`config.mk`:
```
export PLATFORM = ihp-sg13g2
export DESIGN_NAME = fetch_stage2
export DESIGN_NICKNAME = d
export VERILOG_FILES = /design/src/rtl/fetch_stage2.sv
export SDC_FILE = /design/constraint.sdc
export NUM_CORES = 1
export LEC_CHECK = 0
export BUFFER_PORTS_ARGS = -buffer_cell sg13g2_buf_4
export CAP_MARGIN = 20
export CORE_AREA = 17 17 452 325
export CTS_CLUSTER_DIAMETER = 80
export DETAILED_ROUTE_END_ITERATION = 16
export DIE_AREA = 0 0 469 342
export PLACE_DENSITY = 0.77
export SKIP_LAST_GASP = 1
export SYNTH_ARGS = -nofsm -noshare
export SYNTH_HDL_FRONTEND = slang
export SYNTH_SLANG_ARGS = --single-unit
```
`constraint.sdc`:
```
create_clock -name clk -period 4.05 [get_ports clk]
set_input_delay 0.81 -clock clk [delete_from_list [all_inputs] [get_ports clk]]
set_output_delay 0.81 -clock clk [all_outputs]
set_load 0.05 [all_outputs]
```
`src/rtl/fetch_stage2.sv`:
```
// fetch_stage2
//   Second fetch stage. Registers the 4-slot bundle from FetchStage1,
//   predecodes every slot, and resolves direct-control targets one cycle
//   after fetch. When this stage's view of the next PC disagrees with the
//   one FetchStage1 predicted, it raises an ID redirect, plus RAS push and
//   restore hints. It also forwards the bundle to decode with slots past the
//   redirect slot masked off.
//
// Ports
//   clk, reset            : clock, async active-low reset
//   stall_i, flush_i      : downstream stall (hold), EX flush (kill)
//   fs1Ready_i, pc_i,
//   instructionBundle_i,
//   btbHit_i, prediction_i,
//   targetAddr{0..3}_i    : FetchStage1 bundle and its per-slot predictions
//   flagRecoverID_o,
//   targetAddrID_o        : redirect FetchStage1 to the expected next PC
//   flagCallID_o,
//   callPCID_o            : call missed in BTB, push return address
//   flagRtrID_o           : return missed in BTB, restore RAS checkpoint
//   fs2Valid_o, pc_o,
//   instructionBundle_o,
//   slotMask_o, nextPC_o  : registered bundle to decode

// Per-slot predecode: classifies one instruction and produces its expected
// successor plus the two "taken" views (actual and FS1-predicted).
module fetch_stage2_slot #(
    parameter int SIZE_PC = 32,
    parameter int INST_W  = 64
) (
    input  logic [SIZE_PC-1:0] i_pc,
    input  logic [INST_W-1:0]  i_instr,
    input  logic               i_btb_hit,
    input  logic               i_pred,
    input  logic [SIZE_PC-1:0] i_fs1_tgt,
    output logic               o_actual,
    output logic               o_fs1_take,
    output logic               o_call,
    output logic               o_ret,
    output logic [SIZE_PC-1:0] o_exp_tgt
);
    localparam logic [7:0] OP_J    = 8'h01;
    localparam logic [7:0] OP_JAL  = 8'h02;
    localparam logic [7:0] OP_JR   = 8'h03;
    localparam logic [7:0] OP_JALR = 8'h04;
    localparam logic [7:0] OP_RET  = 8'h05;

    logic [7:0]         w_op;
    logic               w_jmp;
    logic               w_ind;
    logic               w_br;
    logic [SIZE_PC-1:0] w_jmp_tgt;
    logic [SIZE_PC-1:0] w_br_tgt;
    logic               w_unused;

    assign w_op  = i_instr[INST_W-1 -: 8];
    assign w_jmp = (w_op == OP_J) || (w_op == OP_JAL);
    assign w_ind = (w_op == OP_JR) || (w_op == OP_JALR);
    assign w_br  = (w_op[7:3] == 5'b00010);          // 0x10..0x17
    assign o_ret = (w_op == OP_RET);
    assign o_call = (w_op == OP_JAL) || (w_op == OP_JALR);

    assign w_jmp_tgt = {i_pc[SIZE_PC-1:29], i_instr[25:0], 3'b000};
    assign w_br_tgt  = i_pc + SIZE_PC'(8)
                     + {{(SIZE_PC-19){i_instr[15]}}, i_instr[15:0], 3'b000};

    // Direct jumps and RET always redirect; indirect jumps only when the BTB
    // supplied a target; branches only when predicted taken.
    assign o_actual = w_jmp || o_ret || (w_ind && i_btb_hit)
                   || (w_br && i_btb_hit && i_pred);

    // FS1 follows any BTB hit that is not a not-taken branch, including
    // aliased hits on non-control slots.
    assign o_fs1_take = i_btb_hit && (i_pred || !w_br);

    // RET/JR/JALR trust the FS1 (RAS-substituted) target.
    assign o_exp_tgt = w_jmp ? w_jmp_tgt :
                       w_br  ? w_br_tgt  : i_fs1_tgt;

    assign w_unused = ^i_instr[INST_W-9:26];
endmodule

module fetch_stage2 #(
    parameter int SIZE_PC = 32,
    parameter int INST_W  = 64
) (
    input  logic                  clk,
    input  logic                  reset,
    input  logic                  stall_i,
    input  logic                  flush_i,
    input  logic                  fs1Ready_i,
    input  logic [SIZE_PC-1:0]    pc_i,
    input  logic [4*INST_W-1:0]   instructionBundle_i,
    input  logic [3:0]            btbHit_i,
    input  logic [3:0]            prediction_i,
    input  logic [SIZE_PC-1:0]    targetAddr0_i,
    input  logic [SIZE_PC-1:0]    targetAddr1_i,
    input  logic [SIZE_PC-1:0]    targetAddr2_i,
    input  logic [SIZE_PC-1:0]    targetAddr3_i,
    output logic                  flagRecoverID_o,
    output logic [SIZE_PC-1:0]    targetAddrID_o,
    output logic                  flagCallID_o,
    output logic [SIZE_PC-1:0]    callPCID_o,
    output logic                  flagRtrID_o,
    output logic                  fs2Valid_o,
    output logic [SIZE_PC-1:0]    pc_o,
    output logic [4*INST_W-1:0]   instructionBundle_o,
    output logic [3:0]            slotMask_o,
    output logic [SIZE_PC-1:0]    nextPC_o
);
    localparam int NUM_SLOTS = 4;
    localparam logic [SIZE_PC-1:0] BUNDLE_BYTES = SIZE_PC'(8 * NUM_SLOTS);

    typedef struct packed {
        logic [SIZE_PC-1:0]                  pc;
        logic [NUM_SLOTS-1:0][INST_W-1:0]    bundle;
        logic [NUM_SLOTS-1:0]                btb_hit;
        logic [NUM_SLOTS-1:0]                pred;
        logic [NUM_SLOTS-1:0][SIZE_PC-1:0]   tgt;
    } stage_t;

    logic   r_valid;
    stage_t r_stage;
    stage_t w_stage_in;

    logic [NUM_SLOTS-1:0]              w_actual;
    logic [NUM_SLOTS-1:0]              w_fs1_take;
    logic [NUM_SLOTS-1:0]              w_call;
    logic [NUM_SLOTS-1:0]              w_ret;
    logic [NUM_SLOTS-1:0][SIZE_PC-1:0] w_exp_tgt;
    logic [NUM_SLOTS-1:0][SIZE_PC-1:0] w_slot_pc;

    logic               w_s_found;
    logic [1:0]         w_s;
    logic               w_f_found;
    logic [1:0]         w_f;
    logic [SIZE_PC-1:0] w_seq_pc;
    logic [SIZE_PC-1:0] w_exp_pc;
    logic [SIZE_PC-1:0] w_fs1_pc;
    logic               w_redirect;
    logic               w_gate;

    assign w_stage_in.pc      = pc_i;
    assign w_stage_in.bundle  = instructionBundle_i;
    assign w_stage_in.btb_hit = btbHit_i;
    assign w_stage_in.pred    = prediction_i;
    assign w_stage_in.tgt     = {targetAddr3_i, targetAddr2_i,
                                 targetAddr1_i, targetAddr0_i};

    // Flush kills valid even while stalled. On a load, the FS1 bundle that
    // arrives alongside our own redirect is wrong-path and is dropped.
    always_ff @(posedge clk or negedge reset) begin
        if (!reset) begin
            r_valid <= 1'b0;
            r_stage <= '0;
        end else if (flush_i) begin
            r_valid <= 1'b0;
        end else if (!stall_i) begin
            r_valid <= fs1Ready_i && !w_redirect;
            r_stage <= w_stage_in;
        end
    end

    genvar k;
    generate
        for (k = 0; k < NUM_SLOTS; k++) begin : g_slot
            assign w_slot_pc[k] = r_stage.pc + SIZE_PC'(8 * k);
            fetch_stage2_slot #(
                .SIZE_PC (SIZE_PC),
                .INST_W  (INST_W)
            ) u_slot (
                .i_pc       (w_slot_pc[k]),
                .i_instr    (r_stage.bundle[k]),
                .i_btb_hit  (r_stage.btb_hit[k]),
                .i_pred     (r_stage.pred[k]),
                .i_fs1_tgt  (r_stage.tgt[k]),
                .o_actual   (w_actual[k]),
                .o_fs1_take (w_fs1_take[k]),
                .o_call     (w_call[k]),
                .o_ret      (w_ret[k]),
                .o_exp_tgt  (w_exp_tgt[k])
            );
        end
    endgenerate

    // Lowest-slot priority encoders for the actual (s) and FS1 (f) redirect
    // slots; scanning downward lets the lowest hit win.
    always_comb begin
        w_s_found = 1'b0;
        w_s       = 2'd0;
        w_f_found = 1'b0;
        w_f       = 2'd0;
        for (int i = NUM_SLOTS - 1; i >= 0; i--) begin
            if (w_actual[i]) begin
                w_s_found = 1'b1;
                w_s       = 2'(i);
            end
            if (w_fs1_take[i]) begin
                w_f_found = 1'b1;
                w_f       = 2'(i);
            end
        end
    end

    assign w_seq_pc = r_stage.pc + BUNDLE_BYTES;
    assign w_exp_pc = w_s_found ? w_exp_tgt[w_s]      : w_seq_pc;
    assign w_fs1_pc = w_f_found ? r_stage.tgt[w_f]    : w_seq_pc;

    // Redirect if target or the ending slot differ; a matching target from a
    // different slot still means FS1 masked the bundle wrongly.
    assign w_redirect = r_valid
                     && ((w_exp_pc != w_fs1_pc)
                      || (w_s_found != w_f_found)
                      || (w_s_found && (w_s != w_f)));

    // While stalled the redirect is withheld and re-evaluated from the held
    // register on release, so FS1 sees it exactly once. Flush overrides.
    assign w_gate = !stall_i && !flush_i;

    assign flagRecoverID_o = w_redirect && w_gate;
    assign flagCallID_o    = flagRecoverID_o && w_s_found
                          && w_call[w_s] && !r_stage.btb_hit[w_s];
    assign flagRtrID_o     = flagRecoverID_o && w_s_found
                          && w_ret[w_s] && !r_stage.btb_hit[w_s];

    // Address outputs are zeroed when the register is empty so an idle
    // stage drives all-zero outputs.
    assign targetAddrID_o = r_valid ? w_exp_pc : '0;
    assign nextPC_o       = r_valid ? w_exp_pc : '0;
    assign callPCID_o     = (r_valid && w_s_found)
                          ? w_slot_pc[w_s] + SIZE_PC'(8) : '0;

    always_comb begin
        slotMask_o = 4'b0000;
        if (r_valid) begin
            if (!w_s_found) begin
                slotMask_o = 4'b1111;
            end else begin
                case (w_s)
                    2'd0:    slotMask_o = 4'b0001;
                    2'd1:    slotMask_o = 4'b0011;
                    2'd2:    slotMask_o = 4'b0111;
                    default: slotMask_o = 4'b1111;
                endcase
            end
        end
    end

    assign fs2Valid_o          = r_valid;
    assign pc_o                = r_stage.pc;
    assign instructionBundle_o = r_stage.bundle;
endmodule

```
## Word-level counts from Yosys, hierarchy flattened

Cells that the tools add are included.

| storage, ports and cells | value |
|---|---|
| bits in registers | 425 |
| input bits | 429 |
| output and inout bits | 392 |
| logic and storage cells | 170 |

| operators by class | value |
|---|---|
| add/sub/neg operators | 12 |
| magnitude comparators | 2 |
| equality and inequality tests | 30 |
| multiplexer cells | 45 |
| bitwise operators | 2 |
| reductions and logical operators | 67 |

Operator list:

| operator | count |
|---|---|
| 32-bit 2-to-1 mux | 15 |
| 32-bit binary-select mux with 2-bit select | 3 |
| 32-bit by 4-bit adder with 32-bit output (second input constant) | 5 |
| 32-bit adder | 4 |
| 32-bit by 5-bit adder with 32-bit output (second input constant) | 2 |
| 8-bit by 2-bit == test with 1-bit output (second input constant) | 8 |
| 8-bit by 3-bit == test with 1-bit output (second input constant) | 8 |
| 32-bit by 6-bit adder with 32-bit output (second input constant) | 1 |
| 8-bit by 1-bit == test with 1-bit output (second input constant) | 4 |
| 32-bit inequality test | 1 |
| 1-bit logical OR | 30 |
| 1-bit logical AND | 27 |
| 5-bit by 2-bit == test with 1-bit output (second input constant) | 4 |
| 2-bit 2-to-1 mux | 8 |
| 1-bit 2-to-1 mux | 13 |
| 4-bit case mux with 3 select lines | 1 |
| 1-bit logical NOT | 8 |
| 4-bit 2-to-1 mux | 2 |
| 1-bit binary-select mux with 2-bit select | 3 |
| 2-bit by 3-bit < comparator with 1-bit output (second input constant) | 2 |
| 2-bit by 1-bit == test with 1-bit output (second input constant) | 1 |
| 2-bit == test (second input constant) | 1 |
| 2-bit logical NOT | 1 |
| 2-bit by 1-bit inequality test with 1-bit output (second input constant) | 1 |
| 4 further kinds | 5 |

## Depth between registers and ports, before layout

Gate-level depths: netlist (run 1).

| depth | value |
|---|---|
| word-level depth | 20 |
| gate-level depth with buffers | 26 |
| mapped depth without buffers | 16 |

## By module

From an unflattened synthesis (run 1), not the netlist that was laid out.

| second synthesis, totals | value |
|---|---|
| cell total of the unflattened synthesis | 4317 |
| area total of the unflattened synthesis | 62950.7 µm² |

By module, submodules not included:

| module | times used | cells an instance | area an instance (µm²) | seq. area each (µm²) |
|---|---|---|---|---|
| fetch_stage2 | 1 | 2637 | 45470.1 | 20820.2 |
| fetch_stage2_slot | 4 | 420 | 4370.1 | 0.0 |

## Worst setup path before layout (run 1)

No wires, ideal clock.

| path | value |
|---|---|
| path type | register -> output |
| from | register r_stage, in the netlist pc_o[7] |
| to | output flagCallID_o |
| arrival | 3.376 ns |
| required time | 3.240 ns |
| setup slack | -0.136 ns |
| cell stages (with the launch flop) | 23 |
| buffers on the path | 6 |
| path through | dfrbpq_1 -> buf_8 -> nand4_1 -> buf_4 -> buf_8 -> nor4_2 -> mux2_1 -> buf_1 -> o21ai_1 -> nand4_1 -> a221oi_1 -> a221oi_1 -> buf_4 -> o21ai_1 -> o21ai_1 -> and3_1 -> or4_1 -> buf_1 -> a221oi_1 -> or4_1 -> or4_1 -> o21ai_1 -> nor3_1 |

| on the way | value |
|---|---|
| word-level cells in the longest chain between the ends | 16 |
| elaborated cells on any way between the ends | 31 |
| those cells by class | add/sub: 11; eq/ne: 1; mux: 12; reduce/logical: 7 |

RTL lines:

| element | RTL line | RTL |
|---|---|---|
| start: declaration | 123 | `stage_t r_stage;` |
| start signal: assignment | 160 | `r_stage <= w_stage_in;` |
| 32-bit by 4-bit adder with 32-bit output / 32-bit by 5-bit adder with 32-bit output (equally long branches) | 64, 167 |  |
| 32-bit by 4-bit adder with 32-bit output | 64 | `assign w_br_tgt = i_pc + SIZE_PC'(8)` |
| 32-bit adder | 65 | `+ {{(SIZE_PC-19){i_instr[15]}}, i_instr[15:0], 3'b000};` |
| 32-bit 2-to-1 mux | 78 | `w_br ? w_br_tgt : i_fs1_tgt;` |
| 32-bit 2-to-1 mux | 77 | `assign o_exp_tgt = w_jmp ? w_jmp_tgt :` |
| 32-bit binary-select mux with 2-bit select | 206 | `assign w_exp_pc = w_s_found ? w_exp_tgt[w_s] : w_seq_pc;` |
| 32-bit 2-to-1 mux (implied by the code) | 206 |  |
| 32-bit 2-to-1 mux | 206 |  |
| 32-bit inequality test (*) | 212 | `&& ((w_exp_pc != w_fs1_pc)` |
| 1-bit logical OR (*) | 213 | `\|\| (w_s_found != w_f_found)` |
| 1-bit logical OR (*) | 214 | `\|\| (w_s_found && (w_s != w_f)));` |
| 1-bit logical AND (*) | 212 |  |
| 1-bit logical AND (*) | 220 | `assign flagRecoverID_o = w_redirect && w_gate;` |
| 1-bit logical AND (*) | 221 | `assign flagCallID_o = flagRecoverID_o && w_s_found` |
| 1-bit logical AND (*) (2 in a row) | 222 | `&& w_call[w_s] && !r_stage.btb_hit[w_s];` |
| end: declaration | 102 | `output logic flagCallID_o,` |

Mark *: on every way between the ends. The rest lies on a longest branch, timed or not. The select of a mux whose other input is x is not followed.

## Worst setup path after layout (run 1)

| path | value |
|---|---|
| from | register r_stage, in the netlist pc_o[8] |
| to | output flagRtrID_o |

| on the way | value |
|---|---|
| word-level cells in the longest chain between the ends | 16 |
| elaborated cells on any way between the ends | 31 |
| those cells by class | add/sub: 11; eq/ne: 1; mux: 12; reduce/logical: 7 |

RTL lines:

| element | RTL line | RTL |
|---|---|---|
| 32-bit by 4-bit adder with 32-bit output / 32-bit by 5-bit adder with 32-bit output (equally long branches) | 64, 167 |  |
| 32-bit by 4-bit adder with 32-bit output | 64 |  |
| 32-bit adder | 65 |  |
| 32-bit 2-to-1 mux | 78 |  |
| 32-bit 2-to-1 mux | 77 |  |
| 32-bit binary-select mux with 2-bit select | 206 |  |
| 32-bit 2-to-1 mux (implied by the code) | 206 |  |
| 32-bit 2-to-1 mux | 206 |  |
| 32-bit inequality test (*) | 212 |  |
| 1-bit logical OR (*) | 213 |  |
| 1-bit logical OR (*) | 214 |  |
| 1-bit logical AND (*) | 212 |  |
| 1-bit logical AND (*) | 220 |  |
| 1-bit logical AND (*) | 223 | `assign flagRtrID_o = flagRecoverID_o && w_s_found` |
| 1-bit logical AND (*) (2 in a row) | 224 | `&& w_ret[w_s] && !r_stage.btb_hit[w_s];` |
| end: declaration | 104 | `output logic flagRtrID_o,` |

Marks and branches as above.

==> flow_summary.json, run 1 <==
{
  "holdCritPathClass": "flip-flop to flip-flop",
  "fmax_ghz": 0.193,
  "ant_nets": 0,
  "synthCells": 5270,
  "min_from": "instructionBundle_o[223]",
  "area_growth_pct": 41.1,
  "min_period_ps": 5180,
  "crit_top_cell": "buf_8",
  "syn_avg_cell_area_um2": 13.5,
  "viasPerCell": 7.06,
  "ys_seq_area_share_pct": 29.3,
  "die_w_um": 469,
  "drt-initial-drc-count": 6462,
  "drv_fanout": 0,
  "peakVddDrop_v": 0.0101,
  "post-route-util_pct": 76.4,
  "io_pins": 821,
  "initial_core_util_pct": 54.1,
  "syn_area_um2": 71100,
  "fin_ws_ps": -1130,
  "maxCapViolCount": 0,
  "grt_start_max_net_pins": 9,
  "die_y_um": 342,
  "wl_um": 298000,
  "yosysUniqueCellTypes": 36,
  "antenna_found_initial": 0,
  "power_density_nw_per_um2": 181,
  "clk_latency_ps": 310,
  "clkSinkCount": 425,
  "worstSetupStartpointType": "flip-flop",
  "crit_path_end_kind": "output port",
  "drtPass1Iterations": 6,
  "slew_headroom_pct": 77.0,
  "hpwl_um": 242000,
  "tritoncts": "built",
  "crit_arrival_ps": 4370,
  "drv_slew": 0,
  "setup_viol": 56,
  "place_congestion": 0.734,
  "layout.nets": 8115,
  "fp.dieArea_um2": 160000,
  "rr_worst_depth": 26,
  "min_to": "instructionBundle_o[223]",
  "wl_per_cell_um": 38.8,
  "metal3_wirelength_um": 131000,
  "num_rows": 80,
  "drive_gt1_share_pct": 20.7,
  "cts_buffers": 65,
  "io_buffers": 820,
  "synthesis.nets": 5699,
  "track_usage_pct": 22.6,
  "fin_skew_ps": 13.6,
  "n_tap_cell": 0,
  "vias": 54254,
  "synth_seq_cells": 425,
  "r2r_slack_ps": -50,
  "rr_startpoint": "pc_o[8]",
  "rsz0062_at_grt": "yes",
  "cts_root_buf": "buf_16",
  "report.final.hold_viol_count": 0,
  "worstHoldPathCells": 1,
  "drc_errors": 0,
  "cts.clk_slew.worst_paths_ps": 30,
  "ys_warn_count": 1,
  "grt_pass1_vias": 50489,
  "grt_pass1_wl_um": 409000,
  "h-tree-depth": 3,
  "cts_hold_buf": 0,
  "dp.cells": 7341,
  "cp.required_ps": 3240,
  "cts_buffer_depth": 3,
  "status": "finished, violations left",
  "cpPeakStageDelay_ps": 380,
  "worstReg2RegEnd": "fs2Valid_o",
  "tightestPinTransition_ps": 577,
  "violations": "negative setup slack",
  "layoutNonFillerInstCount": 7690,
  "grt.overflow.total": 0,
  "fin_crit_sh_pct": 128,
  "wl_metal2_um": 112000,
  "p_leak_nw": 2830,
  "worst-path-max-fanout": 8,
  "antenna_cells": 0,
  "coreArea_um2": 131000,
  "path_class": "flip-flop to output port",
  "metal4WireLength_um": 38600,
  "crit_path_top_delay_cell": "o21ai_1"
}
-- layout make-up --
| class | count | area (µm²) |
|---|---|---|
| Clock buffer | 68 | 3060 |
| Clock inverter | 3 | 27.2 |
| Fill cell | 5540 | 31000 |
| Inverter | 134 | 751 |
| Multi-Input combinational cell | 3935 | 43500 |
| Sequential cell | 425 | 20900 |
| Timing Repair Buffer | 3125 | 32100 |
-- critical path, delay by kind of cell (launching register included) --
family,cells,cell delay (ps)
compound gates,6,1350
xor+xnor,2,250
buf+inv,10,1250
flops,1,190
simple gates,8,1010
-- flip-flops by register name, indices dropped and copies added (netlist names) --
| name | cells |
|---|---|
| instructionBundle_o | 256 |
| r_stage | 136 |
| pc_o | 32 |
| fs2Valid_o | 1 |
-- logic make-up (layout without fill, tap and decap cells) --
group | count (synthesis) | after routing | synth area share [%]
buffers and inverters | 910 | 3330 | 10.5
XOR/XNOR | 292 | 292 | 5.96
flip-flops | 425 | 425 | 29.3
AO/OA/AOI/OAI | 1203 | 1203 | 17.7
multiplexers | 426 | 426 | 10.9
AND/OR/NAND/NOR | 2014 | 2014 | 25.7
-- routing by layer --
layer	track usage, %	part of all wire [%]
Metal5	3.20	5.5
Metal4	3.91	13
Metal3	37.7	44
Metal2	46.4	37
-- cell usage in the layout (no fill, tap or decap), drive strengths merged, types with 47 or more instances in the layout --
cell    count
and2      118
o21ai     492
nand2b     75
a21o      112
buf      3193
nor3      180
xor2       64
nand2     478
xnor2     228
inv       137
mux2      426
nor2      402
and3       74
nand4     125
a21oi     285
a221oi    185
nor4       86
nand3     223
a22oi     129
dfrbpq    425
or2        57
nor2b      47
-- cells in the mapped netlist --
cell	n	share of area (%)
nand2b_1	75	0.96
nand4_1	125	1.9
buf_4	52	1.1
xor2_1	64	1.3
nor2_2	5	0.077
buf_1	544	5.6
and4_1	42	0.86
a22oi_1	129	2.0
or4_1	35	0.71
nand2_2	4	0.061
a221oi_1	185	3.8
o21ai_1	492	6.3
nand3_1	223	2.8
nand3b_1	34	0.61
nand2_1	474	4.8
nor2_1	397	4.1
dfrbpq_1	425	29
a21o_1	112	2.0
a21oi_1	280	3.6
buf_2	155	2.0
a21oi_2	5	0.10
inv_2	4	0.041
nor3_2	9	0.21
mux2_1	426	11
nor4_1	72	1.1
nor4_2	14	0.43
nor3_1	171	2.2
buf_16	2	0.13
nor2b_1	47	0.60
and3_1	74	1.3
or3_1	38	0.68
inv_1	130	1.0
xnor2_1	228	4.7
buf_8	23	0.76
and2_1	118	1.5
or2_1	57	0.73
-- power breakdown --
part / switching, mW / internal [mW]
clock network: 1.32 / 2.43
registers: 0.477 / 6.34
logic: 4.52 / 3.10
total: 6.31 / 11.9
-- worst max-delay path by stage --
stage	slack [ps]	cells past startpoint	start	endpoint
after detailed placement	-770	25	pc_o[3]	flagRtrID_o
after global routing	-1270	24	pc_o[4]	flagRtrID_o
after floorplan	-30	23	pc_o[15]	flagCallID_o
after CTS	-910	25	pc_o[9]	flagRtrID_o
final	-1130	26	pc_o[8]	flagRtrID_o
after global placement	-770	23	pc_o[20]	flagRtrID_o
-- per-stage QoR --
step	setup TNS, ps	hold slack (ps)	area, µm²	worst slack, ps	power [mW]
after CTS	-10540	320	98200	-913	17.6
after global placement	-2360	311	92900	-766	13.5
after detailed placement	-3180	312	92900	-765	13.7
after global routing	-24810	327	100000	-1270	18.6
final	-18240	316	100000	-1130	18.2
after floorplan	-52.8	289	71100	-26.4	10.6
-- repair_timing --
| action | CTS | global route |
|---|---|---|
| pin swaps | 136 | 197 |
| setup buffers | 177 | 144 |
| gates resized for setup | 170 | 215 |
| setup endpoints to repair | 60 | 68 |
Power figures use the tool's default switching activity.
==> run 2: changes to the inputs <==
- SKIP_CTS_REPAIR_TIMING: not set -> 1
==> run 2 against run 1 <==
Critical path depth decreased by 2. Via count decreased by 1.9%. Critical endpoint is now flagRecoverID_o. Sequential power about the same. The flow still finishes with violations (negative setup slack). Final area decreased by 1.2%. Sequential cell count unchanged. Utilization decreased by 0.90 points. Register-to-register slack improved by 40 ps. Clock skew about the same. Wire length decreased by 1.8%.
==> flow_summary.json, run 2 (synthesis gave the netlist of run 1 again) <==
{
  "status": "finished, violations left",
  "violations": "negative setup slack",
  "setup_viol": 48,
  "clk_latency_ps": 310,
  "peakVddDrop_v": 0.00998,
  "drv_fanout": 0,
  "regArea_um2": 20900,
  "n_tap_cell": 0,
  "largest_reg_flops": 256,
  "tightestPinTransition_ps": 559,
  "place_congestion": 0.734,
  "maxCapViolCount": 0,
  "cts.clk_slew.worst_paths_ps": 30,
  "coreArea_um2": 131000,
  "num_rows": 80,
  "grt_start_max_net_pins": 9,
  "rr_worst_depth": 24,
  "fin_crit_sh_pct": 127,
  "min_period_ps": 5130,
  "final_common_cell": "buf_1",
  "crit_path_end_kind": "output port",
  "cts_buffers": 65,
  "rr_startpoint": "pc_o[8]",
  "crit_arrival_ps": 4320,
  "holdCritPathClass": "flip-flop to flip-flop",
  "io_buffers": 820,
  "worstReg2RegEnd": "fs2Valid_o",
  "fin_skew_ps": 13.1,
  "drtPass1Iterations": 5,
  "mostFrequentLayoutCells": "1714 x buf_1, 846 x buf_4, 492 x o21ai_1",
  "layout.nets": 8003,
  "ant_nets": 0,
  "setup_tns_ps": -15160,
  "fp.dieArea_um2": 160000,
  "fmax_ghz": 0.195,
  "total_power_mw": 18.1,
  "grt.overflow.total": 0,
  "io_pins": 821,
  "rsz0062_at_grt": "yes",
  "cts_root_buf": "buf_16",
  "area_growth_pct": 39.4,
  "viasPerCell": 7.03,
  "dp.cells": 7341,
  "placed_area_um2": 92900,
  "cp.required_ps": 3240,
  "drc_errors": 0,
  "wl_per_cell_um": 38.6,
  "report.final.hold_viol_count": 0,
  "worstHoldPathCells": 1,
  "tritoncts": "built",
  "p_leak_nw": 2850,
  "antenna_cells": 0,
  "cts_buffer_depth": 3,
  "wl_um": 293000,
  "min_from": "instructionBundle_o[223]",
  "h-tree-depth": 3,
  "n_fill_cell": 5768,
  "die_y_um": 342,
  "clkSinkCount": 425,
  "worstSetupStartpointType": "flip-flop",
  "drt-initial-drc-count": 6276,
  "min_to": "instructionBundle_o[223]",
  "stdcell_area_um2": 99100,
  "post-route-util_pct": 75.5,
  "drv_slew": 0,
  "pre_cts_slack_ps": -765,
  "track_usage_pct": 22.0,
  "worst-path-max-fanout": 8,
  "multi_input_area_um2": 43500,
  "whs_ps": 316,
  "initial_core_util_pct": 54.1,
  "drive_gt1_share_pct": 20.6,
  "grt_pass1_vias": 49269,
  "hpwl_um": 242000,
  "slew_headroom_pct": 77.7,
  "power_density_nw_per_um2": 182,
  "die_w_um": 469,
  "vias": 53239,
  "fin_ws_ps": -1080,
  "layoutNonFillerInstCount": 7578,
  "r2r_slack_ps": -10,
  "antenna_found_initial": 0,
  "path_class": "flip-flop to output port",
  "grt_pass1_wl_um": 397000
}
[run 2: cell types whose count changed in the layout (fill, tap and decap cells not counted), sizes merged]
cell  change
buf     -112
[run 2: cell type report]
| class | instances | area share (%) |
|---|---|---|
| Timing Repair Buffer | 3013 | 31.2 |
| Multi-Input combinational cell | 3935 | 43.9 |
| Clock inverter | 3 | 0.0275 |
| Clock buffer | 68 | 3.09 |
| Inverter | 134 | 0.745 |
| Sequential cell | 425 | 21.0 |
[run 2: how the worst max path moves through the flow]
| stage | from | to | depth (start not counted) |
|---|---|---|---|
| after floorplan | pc_o[15] | flagCallID_o | 23 |
| after global placement | pc_o[20] | flagRtrID_o | 23 |
| after detailed placement | pc_o[3] | flagRtrID_o | 25 |
| after CTS | pc_o[3] | flagRtrID_o | 25 |
| after global routing | pc_o[13] | flagRtrID_o | 25 |
| final | pc_o[8] | flagRecoverID_o | 24 |
[run 2: critical path: stages (launching register included)]
cell and delay, ps:
dfrbpq_2 190, nand4_1 120, buf_4 140, buf_4 130, buf_2 120, nor3_2 170, nor2_2 120, o21ai_1 160
a21oi_2 100, a221oi_1 370, buf_2 190, nor4_2 50, buf_2 90, nor2_2 90, a21o_1 130, nand4_1 230
buf_4 150, or4_1 220, a221oi_1 140, nand3_1 110, or4_1 240, o21ai_1 390, buf_8 180, inv_1 50
buf_4 110
[run 2: report_power, final]
group	switching, mW	internal (mW)
Combinational	4.46	3.06
Sequential	0.479	6.34
Clock	1.30	2.43
Total	6.24	11.8
[run 2: metal layers]
metal   wire length, µm  global-route usage, %  vias up  share of wire [%]
Metal5            15700                   3.17        -                5.4
Metal4            35900                   3.09      879                 12
Metal3           130000                   37.3     5144                 45
Metal2           111000                   45.0    23827                 38
Metal1                -                      -    23389                  -
